$ cat src/rtl/spi_pkg.sv
// Shared definitions for the SPI main and its command sequencer: default
// bus widths, the sequencer state encoding and a counter-width helper.
// Define SIMULATION to shorten the default sequencer cooldown.
package spi_pkg;

  localparam int SPI_ADDR_WIDTH = 6;
  localparam int SPI_DATA_WIDTH = 8;

`ifdef SIMULATION
  localparam int SPI_SEQ_COOLDOWN_DEFAULT = 5;
`else
  localparam int SPI_SEQ_COOLDOWN_DEFAULT = 20;
`endif

  localparam int SPI_SEQ_TIMEOUT_DEFAULT = 256;

  typedef enum logic [2:0] {
    S_IDLE,
    S_WAIT_START,
    S_WAIT_DONE,
    S_RESP,
    S_COOLDOWN
  } spi_seq_state_t;

  // Bits needed to hold 0..n; never narrower than one bit so a zero-length
  // cooldown still yields a legal counter.
  function automatic int cnt_width(input int n);
    return (n < 1) ? 1 : $clog2(n + 1);
  endfunction

endpackage

$ cat src/rtl/spi_down_counter.sv
// Loadable down-counter that saturates at zero and never wraps.
// A load takes priority over a decrement in the same cycle.
module spi_down_counter #(
  parameter int WIDTH = 4
) (
  input  logic             clk,
  input  logic             rst,
  input  logic             i_load,
  input  logic [WIDTH-1:0] i_load_val,
  input  logic             i_dec,
  output logic [WIDTH-1:0] o_count,
  output logic             o_zero
);

  logic [WIDTH-1:0] r_count;

  // Count register: load, else decrement while non-zero.
  // NOTE: sequential state uses non-blocking assignments so every flop
  // samples pre-edge values regardless of statement order.
  always_ff @(posedge clk or posedge rst) begin
    if (rst) begin
      r_count <= '0;
    end else if (i_load) begin
      r_count <= i_load_val;
    end else if (i_dec && (r_count != '0)) begin
      r_count <= r_count - WIDTH'(1);
    end
  end

  assign o_count = r_count;
  assign o_zero  = (r_count == '0);

endmodule

$ cat src/rtl/spi_cmd_sequencer.sv
// Command front-end for the SPI main: takes one register read/write per
// handshake, drives the main's request inputs, detects completion from its
// chip-select, returns one response and then enforces a cooldown.
// Define SPI_SEQ_TIMEOUT_EN to build the watchdog that turns a stuck
// transaction into an error response.
module spi_cmd_sequencer
  import spi_pkg::*;
#(
  parameter int ADDR_WIDTH      = SPI_ADDR_WIDTH,
  parameter int DATA_WIDTH      = SPI_DATA_WIDTH,
  parameter int COOLDOWN_CYCLES = SPI_SEQ_COOLDOWN_DEFAULT,
  parameter int TIMEOUT_CYCLES  = SPI_SEQ_TIMEOUT_DEFAULT
) (
  input  logic                  clk,
  input  logic                  rst,
  input  logic                  cmd_valid,
  output logic                  cmd_ready,
  input  logic                  cmd_write,
  input  logic [ADDR_WIDTH-1:0] cmd_addr,
  input  logic [DATA_WIDTH-1:0] cmd_wdata,
  output logic                  rsp_valid,
  input  logic                  rsp_ready,
  output logic [DATA_WIDTH-1:0] rsp_rdata,
  output logic                  rsp_error,
  output logic                  spi_en,
  output logic                  spi_mode,
  output logic [ADDR_WIDTH-1:0] spi_addr,
  output logic [DATA_WIDTH-1:0] spi_wdata,
  output logic                  spi_write_valid,
  input  logic                  spi_cs,
  input  logic [DATA_WIDTH-1:0] spi_rdata,
  output logic                  busy
);

  localparam int CD_W = cnt_width(COOLDOWN_CYCLES);

  spi_seq_state_t        r_state, w_state_nxt;
  logic                  r_cmd_ready, w_cmd_ready_nxt;
  logic                  r_rsp_valid, w_rsp_valid_nxt;
  logic [DATA_WIDTH-1:0] r_rsp_rdata, w_rsp_rdata_nxt;
  logic                  r_spi_en, w_spi_en_nxt;
  logic                  r_spi_mode, w_spi_mode_nxt;
  logic [ADDR_WIDTH-1:0] r_spi_addr, w_spi_addr_nxt;
  logic [DATA_WIDTH-1:0] r_spi_wdata, w_spi_wdata_nxt;
  logic                  r_spi_write_valid, w_spi_write_valid_nxt;
  logic                  r_busy, w_busy_nxt;

  logic                  w_cd_load, w_cd_dec, w_cd_zero;
  logic [CD_W-1:0]       w_cd_count;

  spi_down_counter #(.WIDTH(CD_W)) u_cooldown (
    .clk       (clk),
    .rst       (rst),
    .i_load    (w_cd_load),
    .i_load_val(CD_W'(COOLDOWN_CYCLES)),
    .i_dec     (w_cd_dec),
    .o_count   (w_cd_count),
    .o_zero    (w_cd_zero)
  );

`ifdef SPI_SEQ_TIMEOUT_EN
  localparam int WD_W = cnt_width(TIMEOUT_CYCLES);

  logic            r_rsp_error, w_rsp_error_nxt;
  logic            w_wd_load, w_wd_dec, w_wd_zero, w_wd_expire, w_in_wait;
  logic [WD_W-1:0] w_wd_count;

  // Watchdog: reloaded on acceptance, counts down while waiting on the main.
  spi_down_counter #(.WIDTH(WD_W)) u_watchdog (
    .clk       (clk),
    .rst       (rst),
    .i_load    (w_wd_load),
    .i_load_val(WD_W'(TIMEOUT_CYCLES)),
    .i_dec     (w_wd_dec),
    .o_count   (w_wd_count),
    .o_zero    (w_wd_zero)
  );

  assign w_in_wait   = (r_state == S_WAIT_START) || (r_state == S_WAIT_DONE);
  assign w_wd_dec    = w_in_wait;
  // Fires on the edge that completes the TIMEOUT_CYCLES-th waiting cycle.
  assign w_wd_expire = w_in_wait && (w_wd_zero || (w_wd_count == WD_W'(1)));
  assign rsp_error   = r_rsp_error;
`else
  assign rsp_error = 1'b0;
`endif

  // Next-state and next-output decode for the command/response sequence.
  // NOTE: every signal written here gets a default first, so no path can
  // leave one unassigned and infer a latch.
  always_comb begin
    w_state_nxt           = r_state;
    w_cmd_ready_nxt       = r_cmd_ready;
    w_rsp_valid_nxt       = r_rsp_valid;
    w_rsp_rdata_nxt       = r_rsp_rdata;
    w_spi_en_nxt          = r_spi_en;
    w_spi_mode_nxt        = r_spi_mode;
    w_spi_addr_nxt        = r_spi_addr;
    w_spi_wdata_nxt       = r_spi_wdata;
    w_spi_write_valid_nxt = r_spi_write_valid;
    w_cd_load             = 1'b0;
    w_cd_dec              = 1'b0;
`ifdef SPI_SEQ_TIMEOUT_EN
    w_rsp_error_nxt       = r_rsp_error;
    w_wd_load             = 1'b0;
`endif

    case (r_state)
      S_IDLE: begin
        w_cmd_ready_nxt = 1'b1;
        if (cmd_valid && r_cmd_ready) begin
          w_spi_mode_nxt        = cmd_write;
          w_spi_addr_nxt        = cmd_addr;
          w_spi_wdata_nxt       = cmd_wdata;
          w_spi_en_nxt          = 1'b1;
          w_spi_write_valid_nxt = cmd_write;
          w_cmd_ready_nxt       = 1'b0;
          w_state_nxt           = S_WAIT_START;
`ifdef SPI_SEQ_TIMEOUT_EN
          w_wd_load             = 1'b1;
`endif
        end
      end
      S_WAIT_START: begin
        // Chip-select falling means the main has taken the request.
        if (!spi_cs) begin
          w_spi_en_nxt          = 1'b0;
          w_spi_write_valid_nxt = 1'b0;
          w_state_nxt           = S_WAIT_DONE;
        end
      end
      S_WAIT_DONE: begin
        // Chip-select back high marks the end of the transfer.
        if (spi_cs) begin
          w_rsp_rdata_nxt = r_spi_mode ? '0 : spi_rdata;
          w_rsp_valid_nxt = 1'b1;
          w_state_nxt     = S_RESP;
`ifdef SPI_SEQ_TIMEOUT_EN
          w_rsp_error_nxt = 1'b0;
`endif
        end
      end
      S_RESP: begin
        if (r_rsp_valid && rsp_ready) begin
          w_rsp_valid_nxt = 1'b0;
          w_cd_load       = 1'b1;
          if (COOLDOWN_CYCLES == 0) begin
            w_cmd_ready_nxt = 1'b1;
            w_state_nxt     = S_IDLE;
          end else begin
            w_state_nxt     = S_COOLDOWN;
          end
        end
      end
      S_COOLDOWN: begin
        w_cd_dec = 1'b1;
        if (w_cd_zero || (w_cd_count == CD_W'(1))) begin
          w_cmd_ready_nxt = 1'b1;
          w_state_nxt     = S_IDLE;
        end
      end
      default: begin
        w_state_nxt = S_IDLE;
      end
    endcase

`ifdef SPI_SEQ_TIMEOUT_EN
    // A stuck transaction is abandoned and reported as an error response.
    if (w_wd_expire) begin
      w_spi_en_nxt          = 1'b0;
      w_spi_write_valid_nxt = 1'b0;
      w_rsp_error_nxt       = 1'b1;
      w_rsp_rdata_nxt       = '0;
      w_rsp_valid_nxt       = 1'b1;
      w_state_nxt           = S_RESP;
    end
`endif

    w_busy_nxt = (w_state_nxt != S_IDLE);
  end

  // State and output registers; reset drops any in-flight command.
  always_ff @(posedge clk or posedge rst) begin
    if (rst) begin
      r_state           <= S_IDLE;
      r_cmd_ready       <= 1'b1;
      r_rsp_valid       <= 1'b0;
      r_rsp_rdata       <= '0;
      r_spi_en          <= 1'b0;
      r_spi_mode        <= 1'b0;
      r_spi_addr        <= '0;
      r_spi_wdata       <= '0;
      r_spi_write_valid <= 1'b0;
      r_busy            <= 1'b0;
    end else begin
      r_state           <= w_state_nxt;
      r_cmd_ready       <= w_cmd_ready_nxt;
      r_rsp_valid       <= w_rsp_valid_nxt;
      r_rsp_rdata       <= w_rsp_rdata_nxt;
      r_spi_en          <= w_spi_en_nxt;
      r_spi_mode        <= w_spi_mode_nxt;
      r_spi_addr        <= w_spi_addr_nxt;
      r_spi_wdata       <= w_spi_wdata_nxt;
      r_spi_write_valid <= w_spi_write_valid_nxt;
      r_busy            <= w_busy_nxt;
    end
  end

`ifdef SPI_SEQ_TIMEOUT_EN
  // Error flag register, present only with the watchdog.
  always_ff @(posedge clk or posedge rst) begin
    if (rst) begin
      r_rsp_error <= 1'b0;
    end else begin
      r_rsp_error <= w_rsp_error_nxt;
    end
  end
`endif

  assign cmd_ready       = r_cmd_ready;
  assign rsp_valid       = r_rsp_valid;
  assign rsp_rdata       = r_rsp_rdata;
  assign spi_en          = r_spi_en;
  assign spi_mode        = r_spi_mode;
  assign spi_addr        = r_spi_addr;
  assign spi_wdata       = r_spi_wdata;
  assign spi_write_valid = r_spi_write_valid;
  assign busy            = r_busy;

endmodule

$ cat config.mk
export PLATFORM = asap7
export DESIGN_NAME = spi_cmd_sequencer
export DESIGN_NICKNAME = d
export VERILOG_FILES = /design/src/rtl/spi_pkg.sv /design/src/rtl/spi_down_counter.sv /design/src/rtl/spi_cmd_sequencer.sv
export SDC_FILE = /design/constraint.sdc
export NUM_CORES = 1
export LEC_CHECK = 0
export BUFFER_PORTS_ARGS = -buffer_cell BUFx2_ASAP7_75t_R
export CAP_MARGIN = 5
export CORE_ASPECT_RATIO = 0.5
export CORE_MARGIN = 2
export CORE_UTILIZATION = 24
export CORNER = BC
export CTS_BUF_LIST = BUFx16f_ASAP7_75t_R
export CTS_CLUSTER_DIAMETER = 30
export CTS_CLUSTER_SIZE = 14
export DETAILED_ROUTE_END_ITERATION = 10
export SLEW_MARGIN = 20
export SYNTH_ARGS = -nofsm -noshare
export SYNTH_HDL_FRONTEND = slang
export SYNTH_SLANG_ARGS = --single-unit
export TNS_END_PERCENT = 5
$ cat constraint.sdc
# times in ps, capacitances in fF
create_clock -name clk -period 180 [get_ports clk]
set_input_delay 9 -clock clk [delete_from_list [all_inputs] [get_ports clk]]
set_output_delay 9 -clock clk [all_outputs]
set_load 0.5 [all_outputs]
==> metrics.csv, run 1 <==
stage,metric,value,unit
detailed_routing,ANT nets after route,0,
yosys,"top cells by count, synth","DFFASRHQNx1 (36), INVx1 (35), OA21x2 (19)",
yosys,Synth Area per Inst,0.150,um2
global_route,Overflow after GRT,0,
min_path,worst hold path type,input pin to flop,
place,GP Congestion,0.527,
die,Die W,18.5,um
global_route,vias in the first global route,1828,
die,area of the core,101,um2
cts,Max clock buf depth,2,
yosys,Synth async-reset ratio,1.00,
timing,Setup TNS,0,ps
timing,final hold vios,0,
timing,RSZ-0062 raised after global routing,false,
setup_path,crit start category,flop,
timing,Worst Clk Skew,1.73,ps
timing,fmax,5830,MHz
cells_and_area,area growth from synthesis to layout,35.4,%
cts,PostCTS Resize Cnt,0,
setup_path,critical path class,flop to flop,
timing,Final Max Tran Viols,0,
cts,Clock Pin Slew Worst Setup and Hold Paths,8,ps
yosys,Main synth FF type,DFFASRHQNx1,
yosys,area share of and/or/nand/nor cells after synthesis,0.196,
yosys,Mapped Area,25.3,um2
detailed_routing,initial DRC count,33,
timing,Slew headroom,0.766,
detailed_routing,drt pass-1 iters,2,
timing,fin crit share,0.953,
yosys,Syn Inst Count,169,
die,Rows,26,
cells_and_area,layout cell share with drive strength beyond 1,0.444,
yosys,synth top area cells,"DFFASRHQNx1 (54%), OA21x2 (7.7%), INVx1 (6.1%)",
place,hpwl dp,481,um
timing,Final Critical Period,172,ps
setup_path,critical path endpoint category,flop,
setup_path,crit-path max FO,9,
cts,H-tree depth reported by CTS,2,
run_status,status,finished clean,
yosys,post-synth top area cell,DFFASRHQNx1,
detailed_routing,WL per Instance,1.80,um
pwr,worst vdd ir,8.70,mV
yosys,Yosys warnings,1,
yosys,"Seq/Total Area, Yosys",0.540,
global_route,first-pass GRT wire length,899,um
yosys,synthesized-area fraction occupied by adder cells,0,
yosys,Yosys top cell area share,0.540,
place,IO buf count,55,
cells_and_area,Nets,297,
cts,total CTS buffers,5,
timing,Worst Tran Pin Value,74.9,ps
detailed_routing,Total Wirelength,579,um
yosys,"FF+latch count, synth",36,
yosys,count of different cell masters after synthesis,34,
cts,Clock Tree Root,BUFx16f,
die,Die Y,11.3,um
yosys,complex-gate fraction of the synthesized area,0.164,
setup_path,Worst Path Required,197,ps
yosys,largest family of logic cells by synthesized area,simple AND/OR/NAND/NOR gates,
cts,CTS tree,done,
cells_and_area,final core occ,0.338,
setup_path,Crit path arrival time,188,ps
timing,final setup fails,0,
detailed_routing,vias after detailed routing,1838,
global_route,largest net degree at the start of global routing,17,
yosys,top-count cell post-synth,DFFASRHQNx1,
detailed_routing,DRC viols,0,
cts,CTS Sinks,36,
detailed_routing,vias per cell,5.71,
die,Initial Util,0.250,
global_route,Total GRT Usage,0.0337,
yosys,XOR/XNOR Fraction of Synth Area,0,
cells_and_area,Ant. Diodes,0,
pwr,Leak,17.6,nW
run,max-cap violations,0,
die,num ports,57,
pwr,PD cells,47300,nW/um2
die,die area,208,um2
cts,clock latency on the worst-skew pair,31,ps
==> worst paths after layout <==
path                              startpoint           end  slack [ps]  cells after the start
worst max register to register    r_state[1]          busy           8                      4
worst min register to register        spi_en        spi_en          39                      1
max in group asynchronous                rst    r_state[1]         120                      4
min in group asynchronous                rst   spi_addr[3]           4                      3
worst max-delay path              r_state[1]          busy           8                      4
worst min-delay path            spi_rdata[7]  rsp_rdata[7]         0.6                      3
==> final cells by class <==
cell class	count	area [um2]
clock buffer	5	1.60
sequential	36	13.6
inverter	35	1.53
timing repair buffer	67	5.04
tie	37	1.62
tap	52	1.52
fill	441	67.0
multi-input combinational	87	9.08
clock inverter	3	0.175
==> per-stage QoR <==
step                cells  cell area, um2  setup slack, ps  hold WS [ps]  power (mW)
floorplan             204            26.8             20.8          14.1        1.07
detailed placement    309            32.1             11.0          25.6        1.24
global route          322            34.2             5.90        0.0724        1.67
finish                322            34.2             8.48         0.642        1.62
global placement      309            32.1             14.7          25.5        1.23
CTS                   320            34.1             8.62         0.196        1.63
==> metal layers <==
| metal | share of wire | routed length [um] | global-route usage |
|---|---|---|---|
| M6 | 0 | 0 | 0 |
| M2 | 0.30 | 171 | 0.0534 |
| M7 | 0 | 0 | 0 |
| M5 | 0.11 | 63 | 0.0228 |
| M3 | 0.54 | 315 | 0.0772 |
| M4 | 0.050 | 29 | 0.0110 |
==> report_power, final <==
part | internal (mW) | total, mW | switching, mW
Combinational | 0.364 | 0.656 | 0.292
Clock | 0.258 | 0.384 | 0.126
Sequential | 0.490 | 0.578 | 0.0880
==> registers in the layout, indices dropped and copies added, names as in the netlist, 3 cells and up <==
name / cells
rsp_rdata: 8
spi_wdata: 8
spi_addr: 6
u_cooldown.o_count: 5
r_state: 3
==> cells by family after synthesis <==
group | Yosys count
DFF | 36
buffers and inverters | 44
AOI/OAI and AO/OA | 39
other | 2
and+or+nand+nor | 48
==> cell usage in the layout, fill, tap and decap left out, types with 2 or more instances in the layout <==
master and instances:
AND4x1 2, BUFx2 60, TIEHIx1 36, OR2x2 9
OA21x2 19, AO21x1 10, AOI21x1 2, OAI21x1 3
BUFx16f 5, OR2x4 6, AND3x1 12, NOR2x1 5
OA211x2 2, BUFx3 6, INVx2 3, DFFASRHQNx1 36
INVx1 35, OR3x1 2
==> timing repair <==
item | in CTS | in global routing
endpoints found under the hold margin | 11 | 2
setup endpoints to repair | 0 | 0
setup buffers | 0 | 0
hold buffers | 3 | 2
==> critical path, cell delays in order (launching register included) <==
cell and delay [ps]:
DFFASRHQNx1 56, INVx1 24, AND4x2 41, AO211x2 24, OR3x2 13
Power figures use the tool's default switching activity.
==> run 2: changes to the inputs <==
==> constraint.sdc (replaced) <==
# times in ps, capacitances in fF
create_clock -name clk -period 180 [get_ports clk]
set_input_delay 27 -clock clk [delete_from_list [all_inputs] [get_ports clk]]
set_output_delay 27 -clock clk [all_outputs]
set_load 0.5 [all_outputs]
==> metrics.csv, run 2 (synthesis results as in run 1) <==
stage,metric,value,unit,change
die,num ports,57,,unchanged
detailed_routing,ANT nets after route,0,,unchanged
run,max-cap violations,0,,unchanged
cells_and_area,area growth from synthesis to layout,33.9,%,
cells_and_area,Ant. Diodes,0,,unchanged
die,Rows,26,,unchanged
detailed_routing,vias per cell,5.68,,-0.58%
cells_and_area,layout cell share with drive strength beyond 1,0.434,,-0.0105
cts,PostCTS Resize Cnt,0,,unchanged
detailed_routing,Total Wirelength,578,um,-0.17%
die,area of the core,101,um2,unchanged
detailed_routing,vias after detailed routing,1799,,-2.1%
cells_and_area,number of fill cells in the layout,442,,+0.23%
detailed_routing,DRC viols,0,,unchanged
cts,H-tree depth reported by CTS,2,,unchanged
cells_and_area,post-route design area,33.9,um2,-1.1%
die,Initial Util,0.250,,unchanged
timing,RSZ-0062 raised after global routing,false,,
place,IO buf count,55,,unchanged
setup_path,Register-to-Register Path Depth,4,,unchanged
cts,CTS tree,done,,
timing,Final Critical Period,172,ps,+0.586 ps
timing,fin crit share,0.956,,+0.00325
timing,Setup TNS,0,ps,unchanged
cts,hold buffers post-CTS,0,,-3
place,Cells after DPL,309,,unchanged
pwr,PD cells,47700,nW/um2,+0.85%
min_path,worst hold path type,input pin to asynchronous set/reset pin,,
pwr,worst vdd ir,8.69,mV,-0.11%
detailed_routing,drt pass-1 iters,2,,unchanged
global_route,largest net degree at the start of global routing,17,,unchanged
timing,setup ws final,7.89,ps,-0.586 ps
setup_path,Worst R2R Start,r_state[1],,
pwr,Leak,17.3,nW,-1.2%
die,Die W,18.5,um,unchanged
setup_path,critical path class,flop to flop,,
timing,Worst Clk Skew,1.75,ps,+0.0167 ps
setup_path,Worst Path Required,197,ps,about the same
detailed_routing,WL per Instance,1.82,um,+1.4%
setup_path,crit start category,flop,,
timing,Worst Tran Pin Value,74.9,ps,+0.000275 ps
cts,Clock Tree Root,BUFx16f,,
place,dpl ws,11.0,ps,unchanged
setup_path,RR Endpoint,busy,,
die,die area,208,um2,unchanged
timing,Slew headroom,0.766,,about the same
global_route,vias in the first global route,1816,,-0.66%
cells_and_area,"most common cell after layout, fill and taps aside",BUFx2,,
cts,total CTS buffers,5,,unchanged
setup_path,Crit path arrival time,189,ps,about the same
timing,fmax,5810,MHz,-0.34%
setup_path,Slowest cell on crit path,DFFASRHQNx1,,
cts,Max clock buf depth,2,,unchanged
place,placed cell area,32.1,um2,unchanged
cells_and_area,Non-Filler Instances,317,,-1.6%
die,Die Y,11.3,um,unchanged
detailed_routing,initial DRC count,23,,-30%
cts,Clock Pin Slew Worst Setup and Hold Paths,8,ps,about the same
cts,CTS Sinks,36,,unchanged
timing,Final Max Tran Viols,0,,unchanged
run_status,status,finished clean,,
timing,final setup fails,0,,unchanged
global_route,Overflow after GRT,0,,unchanged
setup_path,R2R Setup Slk,8,ps,about the same
cells_and_area,Nets,292,,-1.7%
detailed_routing,M2 wire length,168,um,-1.8%
cells_and_area,most frequent cells in the layout,"BUFx2 (55), DFFASRHQNx1 (36), TIEHIx1 (36)",,
setup_path,CP max stage delay,56,ps,about the same
detailed_routing,M3 WL,316,um,+0.32%
place,GP Congestion,0.527,,unchanged
setup_path,crit-path cells,INVx1 -> AND4x2 -> AO211x2 -> OR3x2,,
global_route,first-pass GRT wire length,898,um,-0.11%
detailed_routing,WL M4,30,um,+3.4%
global_route,Total GRT Usage,0.0337,,unchanged
place,hpwl dp,481,um,unchanged
cts,setup bufs post-CTS,0,,unchanged
cts,clock latency on the worst-skew pair,31,ps,about the same
timing,final hold vios,0,,unchanged
setup_path,critical path endpoint category,flop,,
setup_path,crit-path max FO,9,,unchanged
run 2: per-layer routing:
metal | track usage | up-vias | share of wire
M7 | 0 | - | 0
M6 | 0 | 0 | 0
M5 | 0.0228 | 0 | 0.11
M4 | 0.0110 | 54 | 0.052
M3 | 0.0772 | 84 | 0.55
M2 | 0.0534 | 970 | 0.29
M1 | - | 691 | -
run 2: worst max-delay path by stage:
stage                      end  depth (start not counted)  slack [ps]       start
6_report                  busy                          4           8  r_state[1]
5_1_grt                   busy                          4           6  r_state[1]
4_1_cts                   busy                          4           9  r_state[1]
3_5_place_dp              busy                          4          11  r_state[1]
3_3_place_gp   spi_write_valid                          4          15  r_state[1]
2_1_floorplan     spi_wdata[2]                          6          21  r_state[0]
run 2: layout make-up:
type	count	area (um2)	area share
clock buffers	5	1.60	0.0474
clock inverters	3	0.175	0.00517
inverters	35	1.53	0.0452
multi-input cells	87	9.08	0.268
flip-flops and latches	36	13.6	0.403
well taps	52	1.52	0.0448
tie cells	37	1.62	0.0478
repair buffers	62	4.68	0.138
run 2: power by group:
| part | internal [mW] | leakage, nW | total, mW | switching (mW) |
|---|---|---|---|---|
| combinational | 0.362 | 11.4 | 0.653 | 0.291 |
| clock | 0.258 | 1.73 | 0.383 | 0.126 |
| sequential | 0.490 | 4.21 | 0.578 | 0.0878 |
run 2: metrics by stage:
step | hold slack (ps) | util | power [mW]
after floorplan | 32.1 | - | 1.07
after global placement | 38.3 | 0.317 | 1.23
after detailed placement | 38.8 | 0.317 | 1.24
after CTS | 10.5 | 0.334 | 1.63
after global routing | 10.4 | 0.334 | 1.67
final | 10.5 | 0.334 | 1.61
run 2: worst max-delay path: cells and delay by family, from the launching register on:
kind	cells	cell delay, ps
flops	1	56
buf+inv	1	24
compound gates	1	23
simple gates	2	54
==> run 3: changes to the inputs <==
--- a/config.mk
+++ b/config.mk
@@ -5,7 +5,7 @@
 export SDC_FILE = /design/constraint.sdc
 export NUM_CORES = 1
 export LEC_CHECK = 0
-export BUFFER_PORTS_ARGS = -buffer_cell BUFx2_ASAP7_75t_R
+export BUFFER_PORTS_ARGS = -buffer_cell BUFx4_ASAP7_75t_R
 export CAP_MARGIN = 5
 export CORE_ASPECT_RATIO = 0.5
 export CORE_MARGIN = 2
@@ -15,6 +15,7 @@
 export CTS_CLUSTER_DIAMETER = 30
 export CTS_CLUSTER_SIZE = 14
 export DETAILED_ROUTE_END_ITERATION = 10
+export GPL_TIMING_DRIVEN = 0
 export SLEW_MARGIN = 20
 export SYNTH_ARGS = -nofsm -noshare
 export SYNTH_HDL_FRONTEND = slang
==> metrics.csv, run 3 (synthesis results as in run 1) <==
stage,metric,value,unit,change
pwr,Psw,0.512,mW,+1.4%
pwr,sw frac,0.298,,-0.0146
timing,Worst Clk Skew,1.73,ps,-0.0125 ps
cells_and_area,post-route design area,35.7,um2,+5.6%
cells_and_area,final core occ,0.353,,+0.0186
timing,setup ws final,8.47,ps,+0.578 ps
detailed_routing,initial DRC count,24,,+4.3%
global_route,Total GRT Usage,0.0347,,+0.000930
pwr,Leak,19.6,nW,+13%
die,num ports,57,,unchanged
cts,CTS Sinks,36,,unchanged
cells_and_area,"most common cell after layout, fill and taps aside",BUFx4,,
min_path,Hold Crit Depth,2,,
cells_and_area,most frequent cells in the layout,"BUFx4 (55), DFFASRHQNx1 (36), TIEHIx1 (36)",,
detailed_routing,ANT nets after route,0,,unchanged
pwr,worst vdd ir,11.7,mV,+35%
run,max-cap violations,0,,unchanged
cells_and_area,Non-Filler Instances,319,,+0.63%
setup_path,crit start category,flop,,
cts,CTS tree,done,,
pwr,Comb power frac,0.450,,+0.046
pwr,Overall Power,1.72,mW,+6.4%
detailed_routing,drt pass-1 iters,3,,+1
timing,fmax,5830,MHz,+0.34%
timing,worst hold margin,17.3,ps,+6.79 ps
cts,Max clock buf depth,2,,unchanged
die,Die W,18.5,um,unchanged
timing,final hold vios,0,,unchanged
min_path,worst hold path type,input pin to flop,,
cells_and_area,Sequential cell area,13.6,um2,unchanged
place,Cells after DPL,311,,+0.65%
place,GP Congestion,0.542,,+2.8%
cts,Clock Pin Slew Worst Setup and Hold Paths,8,ps,about the same
setup_path,critical path endpoint category,flop,,
pwr,internal cell power,1.20,mW,+8.6%
cts,H-tree depth reported by CTS,2,,unchanged
global_route,grt M3 use,0.0781,,+0.000892
setup_path,R2R Setup Slk,8,ps,about the same
timing,Final Max Tran Viols,0,,unchanged
die,Rows,26,,unchanged
cells_and_area,Ant. Diodes,0,,unchanged
timing,Slew headroom,0.293,,-0.473
min_path,hold_sp,cmd_wdata[2],,
cells_and_area,area occupied by multi-input gates,9.08,um2,unchanged
cts,hold buffers post-CTS,0,,unchanged
global_route,first-pass GRT wire length,921,um,+2.6%
global_route,GRT M2 Usage,0.0544,,+0.000974
setup_path,critical path class,flop to flop,,
setup_path,Crit path arrival time,198,ps,+9 ps
timing,final setup fails,0,,unchanged
global_route,M4 Usage GRT,0.0110,,unchanged
setup_path,RR Endpoint,spi_wdata[2],,
cts,total CTS buffers,5,,unchanged
timing,Setup TNS,0,ps,unchanged
die,area of the core,101,um2,unchanged
detailed_routing,WL per Instance,1.83,um,+0.23%
pwr,PD cells,48000,nW/um2,+0.75%
setup_path,Register-to-Register Path Depth,6,,+2
detailed_routing,vias per cell,5.65,,-0.41%
place,dpl ws,11.4,ps,+0.392 ps
place,hpwl dp,467,um,-2.8%
global_route,vias in the first global route,1841,,+1.4%
pwr,Seq pwr share,0.324,,-0.034
timing,Final Critical Period,172,ps,-0.578 ps
global_route,grt peak-use layer,M3,,
cells_and_area,layout cell share with drive strength beyond 1,0.438,,+0.00424
cells_and_area,number of fill cells in the layout,479,,+8.4%
detailed_routing,Total Wirelength,583,um,+0.87%
place,placed cell area,33.9,um2,+5.8%
cts,setup bufs post-CTS,0,,unchanged
setup_path,Worst R2R Start,r_state[0],,
cells_and_area,Nets,294,,+0.68%
place,IO buf count,55,,unchanged
cts,clock latency on the worst-skew pair,31,ps,about the same
global_route,Overflow after GRT,0,,unchanged
cts,Clock Tree Root,BUFx16f,,
run_status,status,finished clean,,
setup_path,crit-path max FO,10,,+1
cts,PostCTS Resize Cnt,0,,unchanged
timing,RSZ-0062 raised after global routing,false,,
die,Initial Util,0.250,,unchanged
timing,Worst Tran Pin Value,226,ps,+151 ps
min_path,Worst Hold End,spi_wdata[2],,
pwr,clock power share,0.226,,-0.012
cells_and_area,area growth from synthesis to layout,41.3,%,
detailed_routing,vias after detailed routing,1803,,+0.22%
timing,fin crit share,0.953,,-0.00321
global_route,largest net degree at the start of global routing,37,,+20
die,Die Y,11.3,um,unchanged
detailed_routing,DRC viols,0,,unchanged
setup_path,Worst Path Required,206,ps,+9 ps
die,die area,208,um2,unchanged
-- run 3: changes by cell type in the layout (fill, tap and decap cells not counted) --
| cell | delta |
|---|---|
| BUFx3 | -5 |
| BUFx4 | +55 |
| INVx2 | -1 |
| BUFx2 | -51 |
| INVx3 | +1 |
| BUFx4f | +1 |
| BUFx6f | +2 |
-- run 3: worst max-delay path by stage --
stage,start,to,slack (ps),cells after the start
after floorplan,r_state[0],spi_wdata[2],21,6
after global placement,r_state[0],spi_wdata[2],12,6
after detailed placement,r_state[0],spi_wdata[2],11,6
after CTS,r_state[0],spi_wdata[2],9,6
after global routing,r_state[0],spi_wdata[2],4,6
final,r_state[0],spi_wdata[2],8,6
-- run 3: power groups by stage --
stage | Sequential (mW) | Combinational, mW | Clock, mW
6_report | 0.556 | 0.772 | 0.388
5_1_grt | 0.562 | 0.811 | 0.400
4_1_cts | 0.557 | 0.782 | 0.393
3_5_place_dp | 0.562 | 0.777 | 0
3_3_place_gp | 0.560 | 0.772 | 0
2_1_floorplan | 0.553 | 0.519 | 0
-- run 3: per-layer routing --
| layer | routed length (um) | vias to the layer above |
|---|---|---|
| M7 | 0 | - |
| M6 | 0 | 0 |
| M5 | 70 | 0 |
| M4 | 28 | 58 |
| M3 | 308 | 86 |
| M2 | 176 | 964 |
| M1 | - | 695 |
-- run 3: cell type report --
cell class,count,share of cell area
well taps,52,0.0424
repair buffers,55,0.157
multi-input cells,87,0.254
flip-flops and latches,36,0.382
plain buffers,9,0.0261
inverters,35,0.0428
tie cells,37,0.0453
clock inverters,3,0.00530
clock buffers,5,0.0449
-- run 3: critical path: stages, from the launching register on --
cell	delay, ps
DFFASRHQNx1	41
BUFx6f	18
NAND2x2	10
OR4x2	42
BUFx6f	20
AND2x4	15
AO21x2	17
